## src/rtl/mips_pkg.sv

```systemverilog
// Shared definitions for the multi-cycle sequencer: state encoding, opcodes, writable register window.
// Latency: none (constants and pure functions only).
// Backpressure: not applicable.
package mips_pkg;

  typedef enum logic [2:0] {
    ST_IDLE   = 3'd0,
    ST_FETCH  = 3'd1,
    ST_DECODE = 3'd2,
    ST_EXEC   = 3'd3,
    ST_MEM    = 3'd4,
    ST_WB     = 3'd5,
    ST_HALT   = 3'd6
  } state_e;

  localparam logic [5:0] OP_RTYPE = 6'b000000;
  localparam logic [5:0] OP_ADDI  = 6'b001000;
  localparam logic [5:0] OP_LW    = 6'b100011;
  localparam logic [5:0] OP_SW    = 6'b101011;
  localparam logic [5:0] OP_BEQ   = 6'b000100;
  localparam logic [5:0] OP_HALT  = 6'b111111;

  // Only t0-t7 and s0-s7 may be written back.
  localparam logic [4:0] REG_LO = 5'd8;
  localparam logic [4:0] REG_HI = 5'd23;

  function automatic logic op_known(input logic [5:0] op);
    return (op == OP_RTYPE) || (op == OP_ADDI) || (op == OP_LW) ||
           (op == OP_SW)    || (op == OP_BEQ)  || (op == OP_HALT);
  endfunction

  function automatic logic reg_writable(input logic [4:0] r);
    return (r >= REG_LO) && (r <= REG_HI);
  endfunction

endpackage

```

## src/rtl/next_pc_calc.sv

```systemverilog
// Next program counter: pc+4, or pc+4 plus the word-scaled signed branch offset.
// Latency: purely combinational.
// Backpressure: none; the caller decides when the result is committed.
module next_pc_calc (
  input  logic [31:0] pc_i,
  input  logic [15:0] imm_i,
  input  logic        take_branch_i,
  output logic [31:0] next_pc_o
);

  logic [31:0] pc_plus4;
  logic [31:0] offset;

  // Sign-extended, word-aligned offset; all sums wrap modulo 2^32.
  always_comb begin
    pc_plus4  = pc_i + 32'd4;
    offset    = {{14{imm_i[15]}}, imm_i, 2'b00};
    next_pc_o = take_branch_i ? (pc_plus4 + offset) : pc_plus4;
  end

endmodule

```

## src/rtl/cycle_sequencer.sv

```systemverilog
// Multi-cycle instruction sequencer: IDLE/FETCH/DECODE/EXEC/MEM/WB/HALT control with PC and retire count.
// Latency: 4 cycles for ALU ops, 3 for beq, 4+ (lw 5+) for memory ops, plus fetch/memory wait time.
// Backpressure: FETCH stalls until instr_valid, MEM stalls until mem_ready; both waits are unbounded.
module cycle_sequencer
  import mips_pkg::*;
#(
  parameter logic [31:0] RESET_PC = 32'h0000_0000
) (
  input  logic        clk,
  input  logic        rst_n,
  input  logic        start,
  output logic        imem_req,
  input  logic        instr_valid,
  input  logic [31:0] instr,
  output logic [31:0] ir,
  input  logic        zero_flag,
  output logic        dmem_rd,
  output logic        dmem_wr,
  input  logic        mem_ready,
  output logic        reg_we,
  output logic [4:0]  reg_waddr,
  output logic        mem_to_reg,
  output logic [31:0] pc,
  output logic [2:0]  state,
  output logic        halted,
  output logic        err,
  output logic [31:0] retired
);

  state_e      state_q, state_d;
  logic [31:0] pc_q, pc_d;
  logic [31:0] ir_q, ir_d;
  logic [31:0] retired_q, retired_d;
  logic        err_q, err_d;

  logic [5:0]  opcode;
  logic        retire;
  logic        take_branch;
  logic [31:0] next_pc;

  assign opcode = ir_q[31:26];

  // An instruction completes on every hand-back to FETCH from EXEC, MEM or WB.
  assign retire = ((state_q == ST_EXEC) && (opcode == OP_BEQ)) ||
                  ((state_q == ST_MEM) && (opcode == OP_SW) && mem_ready) ||
                  (state_q == ST_WB);

  assign take_branch = (state_q == ST_EXEC) && (opcode == OP_BEQ) && zero_flag;

  next_pc_calc u_next_pc (
    .pc_i          (pc_q),
    .imm_i         (ir_q[15:0]),
    .take_branch_i (take_branch),
    .next_pc_o     (next_pc)
  );

  // State register; reset abandons any pending fetch or memory wait.
  always_ff @(posedge clk) begin
    if (!rst_n) begin
      state_q <= ST_IDLE;
    end else begin
      state_q <= state_d;
    end
  end

  // Next-state logic.
  always_comb begin
    state_d = state_q;
    case (state_q)
      ST_IDLE:   if (start) state_d = ST_FETCH;
      ST_FETCH:  if (instr_valid) state_d = ST_DECODE;
      ST_DECODE: begin
        if ((opcode == OP_HALT) || !op_known(opcode)) state_d = ST_HALT;
        else                                         state_d = ST_EXEC;
      end
      ST_EXEC: begin
        case (opcode)
          OP_RTYPE, OP_ADDI: state_d = ST_WB;
          OP_LW, OP_SW:      state_d = ST_MEM;
          OP_BEQ:            state_d = ST_FETCH;
          default:           state_d = ST_HALT;
        endcase
      end
      ST_MEM: begin
        if (mem_ready) state_d = (opcode == OP_LW) ? ST_WB : ST_FETCH;
      end
      ST_WB:     state_d = ST_FETCH;
      ST_HALT:   state_d = ST_HALT;
      default:   state_d = ST_IDLE;
    endcase
  end

  // Datapath register next values: ir capture, PC advance, retire count, error latch.
  always_comb begin
    ir_d      = ir_q;
    pc_d      = pc_q;
    retired_d = retired_q;
    err_d     = err_q;
    if ((state_q == ST_FETCH) && instr_valid) ir_d = instr;
    if (retire) begin
      pc_d      = next_pc;
      retired_d = retired_q + 32'd1;
    end
    if ((state_q == ST_DECODE) && !op_known(opcode)) err_d = 1'b1;
  end

  // Datapath registers.
  always_ff @(posedge clk) begin
    if (!rst_n) begin
      pc_q      <= RESET_PC;
      ir_q      <= 32'd0;
      retired_q <= 32'd0;
      err_q     <= 1'b0;
    end else begin
      pc_q      <= pc_d;
      ir_q      <= ir_d;
      retired_q <= retired_d;
      err_q     <= err_d;
    end
  end

  // Outputs decoded from the current state only, so requests are exclusive by construction.
  always_comb begin
    imem_req   = 1'b0;
    dmem_rd    = 1'b0;
    dmem_wr    = 1'b0;
    reg_we     = 1'b0;
    reg_waddr  = (opcode == OP_RTYPE) ? ir_q[15:11] : ir_q[20:16];
    mem_to_reg = (opcode == OP_LW);
    halted     = (state_q == ST_HALT);
    case (state_q)
      ST_FETCH: imem_req = 1'b1;
      ST_MEM: begin
        dmem_rd = (opcode == OP_LW);
        dmem_wr = (opcode == OP_SW);
      end
      ST_WB:    reg_we = reg_writable(reg_waddr);
      default:  ;
    endcase
  end

  assign state   = state_q;
  assign pc      = pc_q;
  assign ir      = ir_q;
  assign retired = retired_q;
  assign err     = err_q;

endmodule

```

## config.mk

```make
export PLATFORM = ihp-sg13g2
export DESIGN_NAME = cycle_sequencer
export DESIGN_NICKNAME = d
export VERILOG_FILES = /design/src/rtl/mips_pkg.sv /design/src/rtl/next_pc_calc.sv /design/src/rtl/cycle_sequencer.sv
export SDC_FILE = /design/constraint.sdc
export NUM_CORES = 1
export LEC_CHECK = 0
export BUFFER_PORTS_ARGS = -buffer_cell sg13g2_buf_2
export CAP_MARGIN = 30
export CORE_MARGIN = 25
export CORE_UTILIZATION = 30
export DETAILED_ROUTE_END_ITERATION = 12
export PLACE_DENSITY_LB_ADDON = 0.15
export SLEW_MARGIN = 20
export SYNTH_ARGS = -nofsm -noshare
export SYNTH_HDL_FRONTEND = slang
export SYNTH_HIERARCHICAL = 1
export SYNTH_SLANG_ARGS = --single-unit
```

## constraint.sdc

```tcl
create_clock -name clk -period 5.2 [get_ports clk]
set_clock_uncertainty 0.2 [all_clocks]
set_input_delay 0.52 -clock clk [delete_from_list [all_inputs] [get_ports clk]]
set_output_delay 0.52 -clock clk [all_outputs]
set_load 0.005 [all_outputs]
```

; Word-level counts from Yosys, hierarchy flattened
; Index checks and enable logic that the tools add are counted.
[op_classes]
n_mux = 13
addsub = 3
eq_ne = 14
n_lt_le_gt_ge = 2
n_reduce_logical = 21
[ops]
columns = cell, count
row1 = $add 32x1->32 const B, 1
row2 = $add 32x3->32 const B, 1
row3 = $add 32x32->32, 1
row4 = $mux 32, 1
row5 = $pmux 3 s7, 1
row6 = $eq 6x6->1 const B, 3
row7 = $mux 3, 5
row8 = $eq 3x3->1 const B, 3
row9 = $pmux 3 s3, 1
row10 = $logic_or 1x1->1, 8
row11 = $logic_and 1x1->1, 7
row12 = $eq 3x2->1 const B, 2
row13 = $eq 6x3->1 const B, 1
row14 = $eq 6x4->1 const B, 1
row15 = $logic_not 6->1, 1
row16 = $ne 2x2->1 const B, 3
row17 = $ge 5x4->1 const B, 1
row18 = $le 5x5->1 const B, 1
row19 = $mux 5, 1
row20 = $mux 1, 4
row21 = $reduce_or 2->1, 2
row22 = $eq 3x1->1 const B, 1
row23 = $logic_not 3->1, 1
row24 = $reduce_and 3->1, 1
row25 = $logic_not 1->1, 1
[totals]
ff_bits = 100
word_cells = 58

; Logic depth before layout (Yosys ltp)
; Gate-level depths: netlist of run 1.
[logic_depth]
word_depth = 10
depth_mapped = 19

; Cells and area by module
; Netlist of run 1, hierarchy kept.
[by_module_without_submodules]
columns = module, area_each_um2, instances, seq_area_each_um2, cells_per_inst
row1 = cycle_sequencer, 9801.4, 1, 4898.9, 597
row2 = next_pc_calc, 5480.9, 1, 0.0, 531

; Worst setup path before layout of run 1
; Ideal clock, no wire load.
[synth_path]
path_type = register -> register
start = reg pc_q[4], in the netlist pc[4]
end = reg pc_q[27], in the netlist pc[27]
stages_incl_launch_ff = 17
setup_slack_ns = 2.697
arrival_ns = 2.177
synth_period_minus_slack_ns = 2.503
required_ns = 4.874
path_cell_list = dfrbpq_1 -> buf_8 -> nand4_1 -> buf_4 -> nor4_2 -> mux2_1 -> a221oi_1 -> a21oi_2 -> a221oi_1 -> o21ai_1 -> buf_4 -> nor3_2 -> nor2b_2 -> a221oi_1 -> xnor2_1 -> o21ai_1 -> a21oi_1
[synth_between]
elab_chain_cells = 3
[synth_lines]
columns = item, line
row1 = start: declaration, cycle_sequencer.sv:31  ; logic [31:0] pc_q, pc_d;
row2 = start signal: assignment, cycle_sequencer.sv:115  ; pc_q <= pc_d;
row3 = $add 32x3->32 *, next_pc_calc.sv:16  ; pc_plus4 = pc_i + 32'd4;
row4 = $add 32x32->32, next_pc_calc.sv:18  ; next_pc_o = take_branch_i ? (pc_plus4 + offset) : pc_plus4;
row5 = $mux 32 *, next_pc_calc.sv:18
row6 = named net next_pc[27], cycle_sequencer.sv:39  ; logic [31:0] next_pc;
; Mark *: on every way through the listed nets, which the timed path passes. The rest lies on a longest branch.
; A chain may end at the register's enable or synchronous reset.

; Final worst setup path of run 1
[layout_path]
start = reg pc_q[5], in the netlist pc[5]
end = reg pc_q[27], in the netlist pc[27]
; Same word-level chain as after synthesis.

==> qor.txt, run 1 <==
Final period util = 0.6372
Critical setup path kind = register to register
Clock transition at path regs = 0.03 ns
Final critical-path required period = 3.314 ns
Global-route wire length before repair = 60100 µm
CTS tree = done
Crit start category = register
Max Freq = 301.8 MHz
Reg-to-reg endpoint = pc[27]$_SDFFE_PN0P_
Synth top area cells = dfrbpq_1 32%, a21oi_1 7.7%, mux2_1 5.9%
Yosys warns = 4
Num CTS Buffers = 17
Via/cell ratio = 5.996
Initial DRT Pass Iterations = 4
Core Footprint = 50210 µm²
Final slew viol count = 0
Filler Cell Count = 3402
Proportion of synthesized area in mux cells = 0.05936
PD cells = 113.9 nW/µm²
Largest family of logic cells by synthesized area = simple AND/OR/NAND/NOR gates
P&R area growth vs syn = 17.01%
Number of setup buffers added after CTS = 0
Max_slew headroom = 0.6755
Overall Global Routing Usage = 0.06730
RSZ-0062 raised after global routing = no
Leak pwr = 2069 nW
WL/cell = 28.10 µm
Fin area = 17880 µm²
Mapped Cells = 1128
Setup crit end kind = register
Endpoints failing hold = 0
Initial core utilization = 0.3044
R2R Path Start = pc[5]$_SDFFE_PN0P_
Fin Setup TNS = 0 ns
# DRC = 0
Number of synthesized register bits = 100
Post-synthesis xor/xnor area fraction = 0.05984
Die area = 76010 µm²
Dpl hpwl = 32020 µm
Clk sinks = 100
Hold Startpoint = ir[22]$_SDFFE_PN0P_
Worst EP arrival = 3.29 ns
Die H = 275.7 µm
Max-fanout violation count = 1
Row Count = 59
Failing checks = fanout limit
Synth cell count leaders = 129 x a21oi_1, 100 x dfrbpq_1, 86 x nand2_1
Fraction of layout instances using a drive strength above 1 = 0.1282
Maximum vdd ir drop = 0.002201 V
Share of the synthesized area in the top cell type = 0.3206
CP Max Fanout = 8
Main flop type after synthesis = dfrbpq_1
Mapped Avg Cell Area = 13.55 µm²
DR vias = 8418
Post-synthesis compound-gate area fraction = 0.1694
Simple-Gate Fraction of Synth Area = 0.3067
CTS max path bufs = 2
Root buffer cell = buf_8
H-tree levels = 4
Worst Reg2Reg Path Length in Cells = 16
Max cap viols = 0
Ant. Diodes = 0
WHS Endpoint = ir[22]$_SDFFE_PN0P_
FF-to-FF setup slack = 1.89 ns
Hold depth = 2
Die width = 275.7 µm
Synth area leader = dfrbpq_1
Sequential element share of the synthesized area = 0.3206
I/O pin count = 149
Vias in the first global route = 8808
Placed cell area = 17070 µm²
Placer Congestion = 0.5080
CP Data Required Time = 5.18 ns
Synth cell types = 36
Final nets = 1432
Pin count of the biggest net entering global routing = 17
Post-CTS Resized = 0
Critical Path Source = pc[5]$_SDFFE_PN0P_
Mapped Area = 15280 µm²
Port Buffers = 148
Post-CTS Hold Buffers = 0
DRT iter0 DRCs = 329
Tap cell count = 0
Worst-Margin Slew = 0.8136 ns
Final setup viols = 0
Congestion Overflow GR = 0
Hold Path Class = register to register
Final ANT Viol Nets = 0
Worst-Skew Late Latency = 0.30 ns
Count leader, synth = a21oi_1
Initial antenna violation count = 0
Final WL = 39460 µm
Status = finished with violations
state kept, by name, summed over array words and instances, names as in the netlist:
| signal | flops |
|---|---|
| pc | 32 |
| err | 1 |
| state | 3 |
| retired | 32 |
| ir | 32 |
critical path: stages, from the launching register on:
cell      delay (ns)
dfrbpq_1        0.27
and4_1          0.29
buf_1           0.17
buf_1           0.19
and4_1          0.21
xor2_1          0.12
or4_1           0.22
a21o_1          0.11
a22oi_1         0.27
o21ai_1         0.22
buf_1           0.18
nor3_2          0.24
nor2b_2         0.08
a221oi_1        0.15
xnor2_1         0.12
o21ai_1         0.06
a21oi_1         0.08
power breakdown:
group	switching [W]	internal (W)	total, W
sequential	0.0000209	0.00107	0.00110
combinational	0.000123	0.0000932	0.000216
clock	0.000256	0.000468	0.000725
per-layer routing:
metal   share of wire  global-route usage  vias to the layer above  wire (µm)
Metal1              -                   -                     4457          -
Metal2           0.52              0.1580                     3871      20450
Metal3           0.47              0.1152                       90      18470
Metal4          0.014                   0                        0        538
Metal5              0                   0                        -          0
placed cells by master (no fill, tap or decap), types with 11 or more instances in the layout:
cell / instances
nand3_1: 70
dfrbpq_1: 100
inv_1: 43
and4_1: 15
and3_1: 16
buf_1: 115
and2_1: 74
xor2_1: 17
tiehi: 100
buf_2: 148
mux2_1: 50
a21oi_1: 129
a21o_1: 14
nand2_1: 86
nand4_1: 35
o21ai_1: 82
buf_16: 16
nor2_1: 76
nor4_1: 16
a22oi_1: 11
nand2b_1: 39
nor3_1: 28
a221oi_1: 21
or2_1: 16
xnor2_1: 46
worst max path at each step:
| stage | to | slack [ns] |
|---|---|---|
| finish | pc[27]$_SDFFE_PN0P_ | 1.89 |
| CTS | pc[31]$_SDFFE_PN0P_ | 1.85 |
| floorplan | pc[27]$_SDFFE_PN0P_ | 2.70 |
| global placement | pc[31]$_SDFFE_PN0P_ | 1.92 |
| global route | pc[27]$_SDFFE_PN0P_ | 1.55 |
| detailed placement | pc[31]$_SDFFE_PN0P_ | 1.90 |
per-stage QoR:
step                setup WS [ns]  hold WS [ns]  std cells  power, W    util
global route                1.549        0.1367       1404  0.002118  0.3562
global placement            1.924       0.09597       1375  0.001324  0.3400
detailed placement          1.905       0.09944       1375  0.001323  0.3400
finish                      1.886        0.1070       1404  0.002037  0.3562
floorplan                   2.697       0.09032       1227  0.001249       -
CTS                         1.854        0.1098       1404  0.002061  0.3562
area by class of cell:
type / count / area [µm²] / share of cell area
Timing Repair Buffer: 263 / 2177 / 0.1218
Inverter: 31 / 168.7 / 0.009436
Sequential cell: 100 / 4899 / 0.2739
Clock inverter: 12 / 65.32 / 0.003653
Clock buffer: 17 / 749.3 / 0.04190
Tie cell: 100 / 725.8 / 0.04058
Multi-Input combinational cell: 881 / 9097 / 0.5087
kinds of logic (layout without fill, tap and decap cells):
kind of cell | Yosys count | in the layout
flip-flops | 100 | 100
other | 1 | 100
AND/OR/NAND/NOR | 506 | 506
AO/OA/AOI/OAI | 262 | 262
multiplexers | 50 | 50
XOR/XNOR | 63 | 63
buffers and inverters | 146 | 323
Note: power is estimated with default switching activity, not from simulation.
==> run 2: changes to the inputs <==
clock period = 3.1 ns   (was 5.2 ns; I/O delays follow)
==> run 2 against run 1 <==
  * The flow still finishes with violations (fanout limit)
  * Count of clock-buffer cells in the layout unchanged
  * Total power up 69%
  * Wire length rose by 1.6%
  * Register-to-register slack got worse by 1.7 ns
  * Setup slack got worse by 1.7 ns
  * Cell area rose by 2.9%
  * Sequential power up 67%
  * Fmax up 14%
  * First-iteration DRC count grew 24%
  * Critical path type unchanged
  * Largest cell class unchanged
==> qor.txt, run 2 (synthesis gave the netlist of run 1 again) <==
Status = finished with violations
Failing checks = fanout limit
Worst-Skew Late Latency = 0.30 ns (about the same)
Critical setup path kind = register to register
CP Data Required Time = 3.07 ns (-2.11 ns)
DRT iter0 DRCs = 407 (+24%)
CP Max Fanout = 8 (unchanged)
Final critical-path required period = 2.894 ns (-0.4193 ns)
Placed cell area = 17140 µm² (+0.41%)
Clk sinks = 100 (unchanged)
Metal3 WL = 17910 µm (-3.0%)
Num CTS Buffers = 17 (unchanged)
Port Buffers = 148 (unchanged)
DR vias = 8599 (+2.2%)
Congestion Overflow GR = 0 (unchanged)
Final setup viols = 0 (unchanged)
Fraction of layout instances using a drive strength above 1 = 0.1304 (+0.002169)
Max Freq = 345.5 MHz (+14%)
CTS max path bufs = 2 (unchanged)
Die width = 275.7 µm (unchanged)
Hold Path Class = input pin to register
Final period util = 0.9337 (+0.2964)
Vias in the first global route = 8848 (+0.45%)
Final ANT Viol Nets = 0 (unchanged)
H-tree levels = 4 (unchanged)
Overall Global Routing Usage = 0.06897 (+0.001667)
Worst EP arrival = 2.87 ns (-0.42 ns)
Die H = 275.7 µm (unchanged)
Metal2 Wirelength = 21310 µm (+4.2%)
Crit start category = register
RSZ-0062 raised after global routing = no
Fin area = 18400 µm² (+2.9%)
# DRC = 0 (unchanged)
Worst-Margin Slew = 0.4698 ns (-0.3438 ns)
I/O pin count = 149 (unchanged)
Max_slew headroom = 0.8126 (+0.1371)
Initial core utilization = 0.3044 (unchanged)
Placer Congestion = 0.5092 (+0.24%)
Ant. Diodes = 0 (unchanged)
Most frequent cells in the layout = 153 x buf_2, 129 x a21oi_1, 124 x buf_1
Maximum vdd ir drop = 0.004380 V (+99%)
Root buffer cell = buf_8
Max-fanout violation count = 1 (unchanged)
CTS tree = done
Max cap viols = 0 (unchanged)
Setup crit end kind = register
Core Footprint = 50210 µm² (unchanged)
Row Count = 59 (unchanged)
Initial antenna violation count = 0 (unchanged)
P&R area growth vs syn = 20.37%
Die area = 76010 µm² (unchanged)
WL Metal4 = 852 µm (+58%)
Endpoints failing hold = 0 (unchanged)
Via/cell ratio = 5.963 (-0.54%)
Tap cell count = 0 (unchanged)
Pin count of the biggest net entering global routing = 17 (unchanged)
PD cells = 186.8 nW/µm² (+64%)
Fin Setup TNS = 0 ns (unchanged)
Leak pwr = 2046 nW (-1.1%)
Final nets = 1470 (+2.7%)
Dpl hpwl = 31930 µm (-0.28%)
Initial DRT Pass Iterations = 4 (unchanged)
Final slew viol count = 0 (unchanged)
Global-route wire length before repair = 61870 µm (+2.9%)
Commonest non-fill, non-tap cell in the layout = buf_2
Final WL = 40090 µm (+1.6%)
WL/cell = 27.80 µm (-1.1%)
Clock transition at path regs = 0.03 ns (about the same)
## run 2: worst paths after layout
kind                                          start                   to  slack [ns]  cells past startpoint
worst min-delay path                      instr[15]  ir[15]$_SDFFE_PN0P_        0.03                      3
worst max-delay path             pc[4]$_SDFFE_PN0P_  pc[22]$_SDFFE_PN0P_        0.21                     15
worst max register to register   pc[4]$_SDFFE_PN0P_  pc[22]$_SDFFE_PN0P_        0.21                     15
worst min register to register  ir[22]$_SDFFE_PN0P_  ir[22]$_SDFFE_PN0P_        0.11                      2
## run 2: cell type report
cell class	instances	area (µm²)
tie	100	725.8
fill	3371	31810
timing repair buffer	301	2680
clock buffer	17	749.3
sequential	100	4899
inverter	31	168.7
multi-input combinational	881	9108
clock inverter	12	65.32
## run 2: through the flow
| stage | util | power, W | setup slack (ns) | std cells | hold slack, ns |
|---|---|---|---|---|---|
| 2_1_floorplan | - | 0.002095 | 0.5968 | 1227 | 0.09032 |
| 3_3_place_gp | 0.3414 | 0.002222 | 0.1584 | 1384 | 0.09302 |
| 3_5_place_dp | 0.3414 | 0.002223 | 0.2127 | 1384 | 0.1044 |
| 4_1_cts | 0.3654 | 0.003477 | 0.1905 | 1437 | 0.007513 |
| 5_1_grt | 0.3664 | 0.003571 | 0.008864 | 1442 | 0.01427 |
| 6_report | 0.3664 | 0.003437 | 0.2057 | 1442 | 0.02870 |
## run 2: power by group
group	switching, W	internal (W)
sequential	0.0000363	0.00180
combinational	0.000212	0.000173
clock	0.000427	0.000785
total	0.000675	0.00276
## run 2: worst max-delay path, cell delays in order, from the launching register on
cell      delay (ns)
dfrbpq_1        0.23
nand4_1         0.25
buf_1           0.24
o21ai_1         0.16
a21oi_1         0.10
or4_1           0.20
a21o_1          0.11
a22oi_1         0.18
buf_1           0.17
a21o_1          0.10
and3_1          0.24
a21oi_1         0.11
a221oi_1        0.18
and3_1          0.16
o21ai_1         0.05
a21oi_1         0.08
## run 2: layer usage
layer   part of all wire  track usage  up-vias
Metal5           0.00020            0        -
Metal4             0.021    0.0009539        3
Metal3              0.45       0.1117      105
Metal2              0.53       0.1689     3947
Metal1                 -            -     4544
## run 2: what timing repair did
action / in CTS / in global routing
hold buffers: 24 / 0
resized for setup: 0 / 3
endpoints found under the hold margin: 24 / 0
setup buffers: 0 / 5
setup endpoints to repair: 0 / 11
==> run 3: changes to the inputs <==
CAP_MARGIN = 25   (was 30)
clock period = 3.2 ns   (was 3.1 ns; I/O delays follow)
==> run 3 against run 2 <==
  * The flow still finishes with violations (fanout limit)
  * Core utilization fell by 0.17 points
  * Setup slack improved by 0.064 ns
  * Critical path type unchanged
  * Combinational power decreased by 4%
==> qor.txt, run 3 (synthesis gave the netlist of run 1 again) <==
Status = finished with violations
Failing checks = fanout limit
Worst-Margin Slew = 0.4664 ns (-0.003372 ns)
DR vias = 8579 (-0.23%)
DP Cell Count = 1380 (-0.29%)
Clock transition at path regs = 0.03 ns (about the same)
Comb pwr share = 0.111 (about the same)
Initial antenna violation count = 0 (unchanged)
Metal2 Wirelength = 21090 µm (-1.0%)
Final slew viol count = 0 (unchanged)
Clk sinks = 100 (unchanged)
Vias in the first global route = 8825 (-0.26%)
Most frequent cells in the layout = 152 x buf_2, 129 x a21oi_1, 119 x buf_1
Overall Global Routing Usage = 0.06824 (-0.0007215)
Final nets = 1462 (-0.54%)
DRT iter0 DRCs = 345 (-15%)
Fin Setup TNS = 0 ns (unchanged)
H-tree levels = 4 (unchanged)
Stages on worst setup path = 15 (unchanged)
Int Pwr = 0.002671 W (-3.2%)
Initial core utilization = 0.3044 (unchanged)
CP Max Fanout = 8 (unchanged)
Port Buffers = 148 (unchanged)
Max Freq = 341.3 MHz (-1.2%)
Via/cell ratio = 5.983 (+0.32%)
Leak pwr = 2046 nW (about the same)
Critical path cell sequence = and4_2 > buf_1 > a21oi_1 > a21o_1 > a221oi_1 > a21o_1 > a22oi_1 > o21ai_1 > buf_1 > nand3_1 > nor3_1 > a221oi_1 > xnor2_1 > o21ai_1 > a21oi_1
Dpl hpwl = 32030 µm (+0.29%)
P&R area growth vs syn = 19.83%
Pin count of the biggest net entering global routing = 17 (unchanged)
Metal3 WL = 18120 µm (+1.2%)
Max-fanout violation count = 1 (unchanged)
Slowest CP cell = and4_2
Core Footprint = 50210 µm² (unchanged)
Root buffer cell = buf_8
Crit start category = register
Worst Reg2Reg Path Length in Cells = 15 (unchanged)
WL/cell = 27.68 µm (-0.42%)
Crit path max-delay family = compound AO/OA/AOI/OAI gates
Die width = 275.7 µm (unchanged)
Setup crit end = pc[27]$_SDFFE_PN0P_
Final period util = 0.9156 (-0.01802)
CP Data Required Time = 3.18 ns (+0.11 ns)
WL Metal4 = 480 µm (-44%)
I/O pin count = 149 (unchanged)
Worst EP arrival = 2.91 ns (+0.04 ns)
FF-to-FF setup slack = 0.27 ns (+0.06 ns)
Worst Path Buf+Inv = 2 (unchanged)
R2R Path Start = pc[5]$_SDFFE_PN0P_
Max_slew headroom = 0.8140 (+0.001345)
Worst-Skew Late Latency = 0.30 ns (about the same)
Critical setup path kind = register to register
Congestion Overflow GR = 0 (unchanged)
Reg-to-reg endpoint = pc[27]$_SDFFE_PN0P_
Row Count = 59 (unchanged)
CTS max path bufs = 2 (unchanged)
Clock power frac = 0.352 (about the same)
Global-route wire length before repair = 61390 µm (-0.77%)
Register share of total power = 0.537 (+0.002)
Maximum vdd ir drop = 0.003309 V (-24%)
CTS tree = done
Fraction of layout instances using a drive strength above 1 = 0.1297 (-0.0006674)
Max cap viols = 0 (unchanged)
Ant. Diodes = 0 (unchanged)
Die area = 76010 µm² (unchanged)
Placer Congestion = 0.5134 (+0.82%)
# DRC = 0 (unchanged)
Setup crit end kind = register
Endpoints failing hold = 0 (unchanged)
Die H = 275.7 µm (unchanged)
Tap cell count = 0 (unchanged)
Initial DRT Pass Iterations = 4 (unchanged)
Final WL = 39700 µm (-0.97%)
Final ANT Viol Nets = 0 (unchanged)
Critical Path Source = pc[5]$_SDFFE_PN0P_
Final setup viols = 0 (unchanged)
PD cells = 181.2 nW/µm² (-3.0%)
Commonest non-fill, non-tap cell in the layout = buf_2
Post-Layout Cell Count = 1434 (-0.55%)
Hold Path Class = input pin to register
CP max stage delay = 0.31 ns (+0.06 ns)
Final critical-path required period = 2.930 ns (+0.03570 ns)
Switch share = 0.1946 (-0.001834)
Psw = 0.0006459 W (-4.3%)
RSZ-0062 raised after global routing = no
Uppermost layer routed = Metal4
Num CTS Buffers = 17 (unchanged)
[run 3: cell count changes in the layout (fill, tap and decap cells not counted), sizes merged]
cell | before | now
dlygate4sd3 | 24 | 22
buf | 294 | 288
[run 3: per-stage QoR]
step | total power [W] | util | instance area [µm²] | hold WS, ns | worst slack (ns)
2_1_floorplan | 0.002029 | - | 16000 | 0.09032 | 0.6968
3_3_place_gp | 0.002152 | 0.3408 | 17110 | 0.09435 | 0.2777
3_5_place_dp | 0.002153 | 0.3408 | 17110 | 0.09789 | 0.2304
4_1_cts | 0.003354 | 0.3638 | 18270 | 0.001276 | 0.1948
5_1_grt | 0.003447 | 0.3648 | 18310 | 0.004802 | 0.01135
6_report | 0.003319 | 0.3648 | 18310 | 0.01983 | 0.2700
[run 3: final cells by class]
type	instances	area (µm²)
Tie cell	100	725.8
Clock inverter	12	65.32
Sequential cell	100	4899
Inverter	31	168.7
Timing Repair Buffer	293	2602
Fill cell	3392	31890
Clock buffer	17	749.3
Multi-Input combinational cell	881	9103
[run 3: metal layers]
layer | up-vias | global-route usage
Metal5 | - | 0
Metal2 | 3975 | 0.1663
Metal1 | 4517 | -
Metal4 | 0 | 0
Metal3 | 87 | 0.1120
[run 3: power groups by stage]
stage,Combinational [W],Clock (W),Sequential (W)
finish,0.000370,0.00117,0.00178
floorplan,0.000249,0,0.00178
global placement,0.000353,0,0.00180
detailed placement,0.000354,0,0.00180
CTS,0.000372,0.00120,0.00178
global route,0.000413,0.00125,0.00179
[run 3: worst min-delay path: cells and delay by family]
kind,cells,cell delay [ns]
compound gates,1,0.06
buf+inv,1,0.06
simple gates,1,0.04
[run 3: repair_timing]
| action | CTS | global route |
|---|---|---|
| resized for setup | 0 | 2 |
| hold buffers | 21 | 1 |
| setup buffers | 0 | 3 |
| endpoints found under the hold margin | 21 | 1 |
| setup endpoints to repair | 0 | 8 |
[run 3: worst min path at each step]
stage	startpoint	end	slack [ns]	depth (start not counted)
floorplan	ir[23]$_SDFFE_PN0P_	ir[23]$_SDFFE_PN0P_	0.09	2
finish	instr[15]	ir[15]$_SDFFE_PN0P_	0.02	3
global placement	ir[21]$_SDFFE_PN0P_	ir[21]$_SDFFE_PN0P_	0.09	2
CTS	instr[15]	ir[15]$_SDFFE_PN0P_	0.001	3
detailed placement	ir[21]$_SDFFE_PN0P_	ir[21]$_SDFFE_PN0P_	0.1	2
global route	instr[6]	ir[6]$_SDFFE_PN0P_	0.005	3
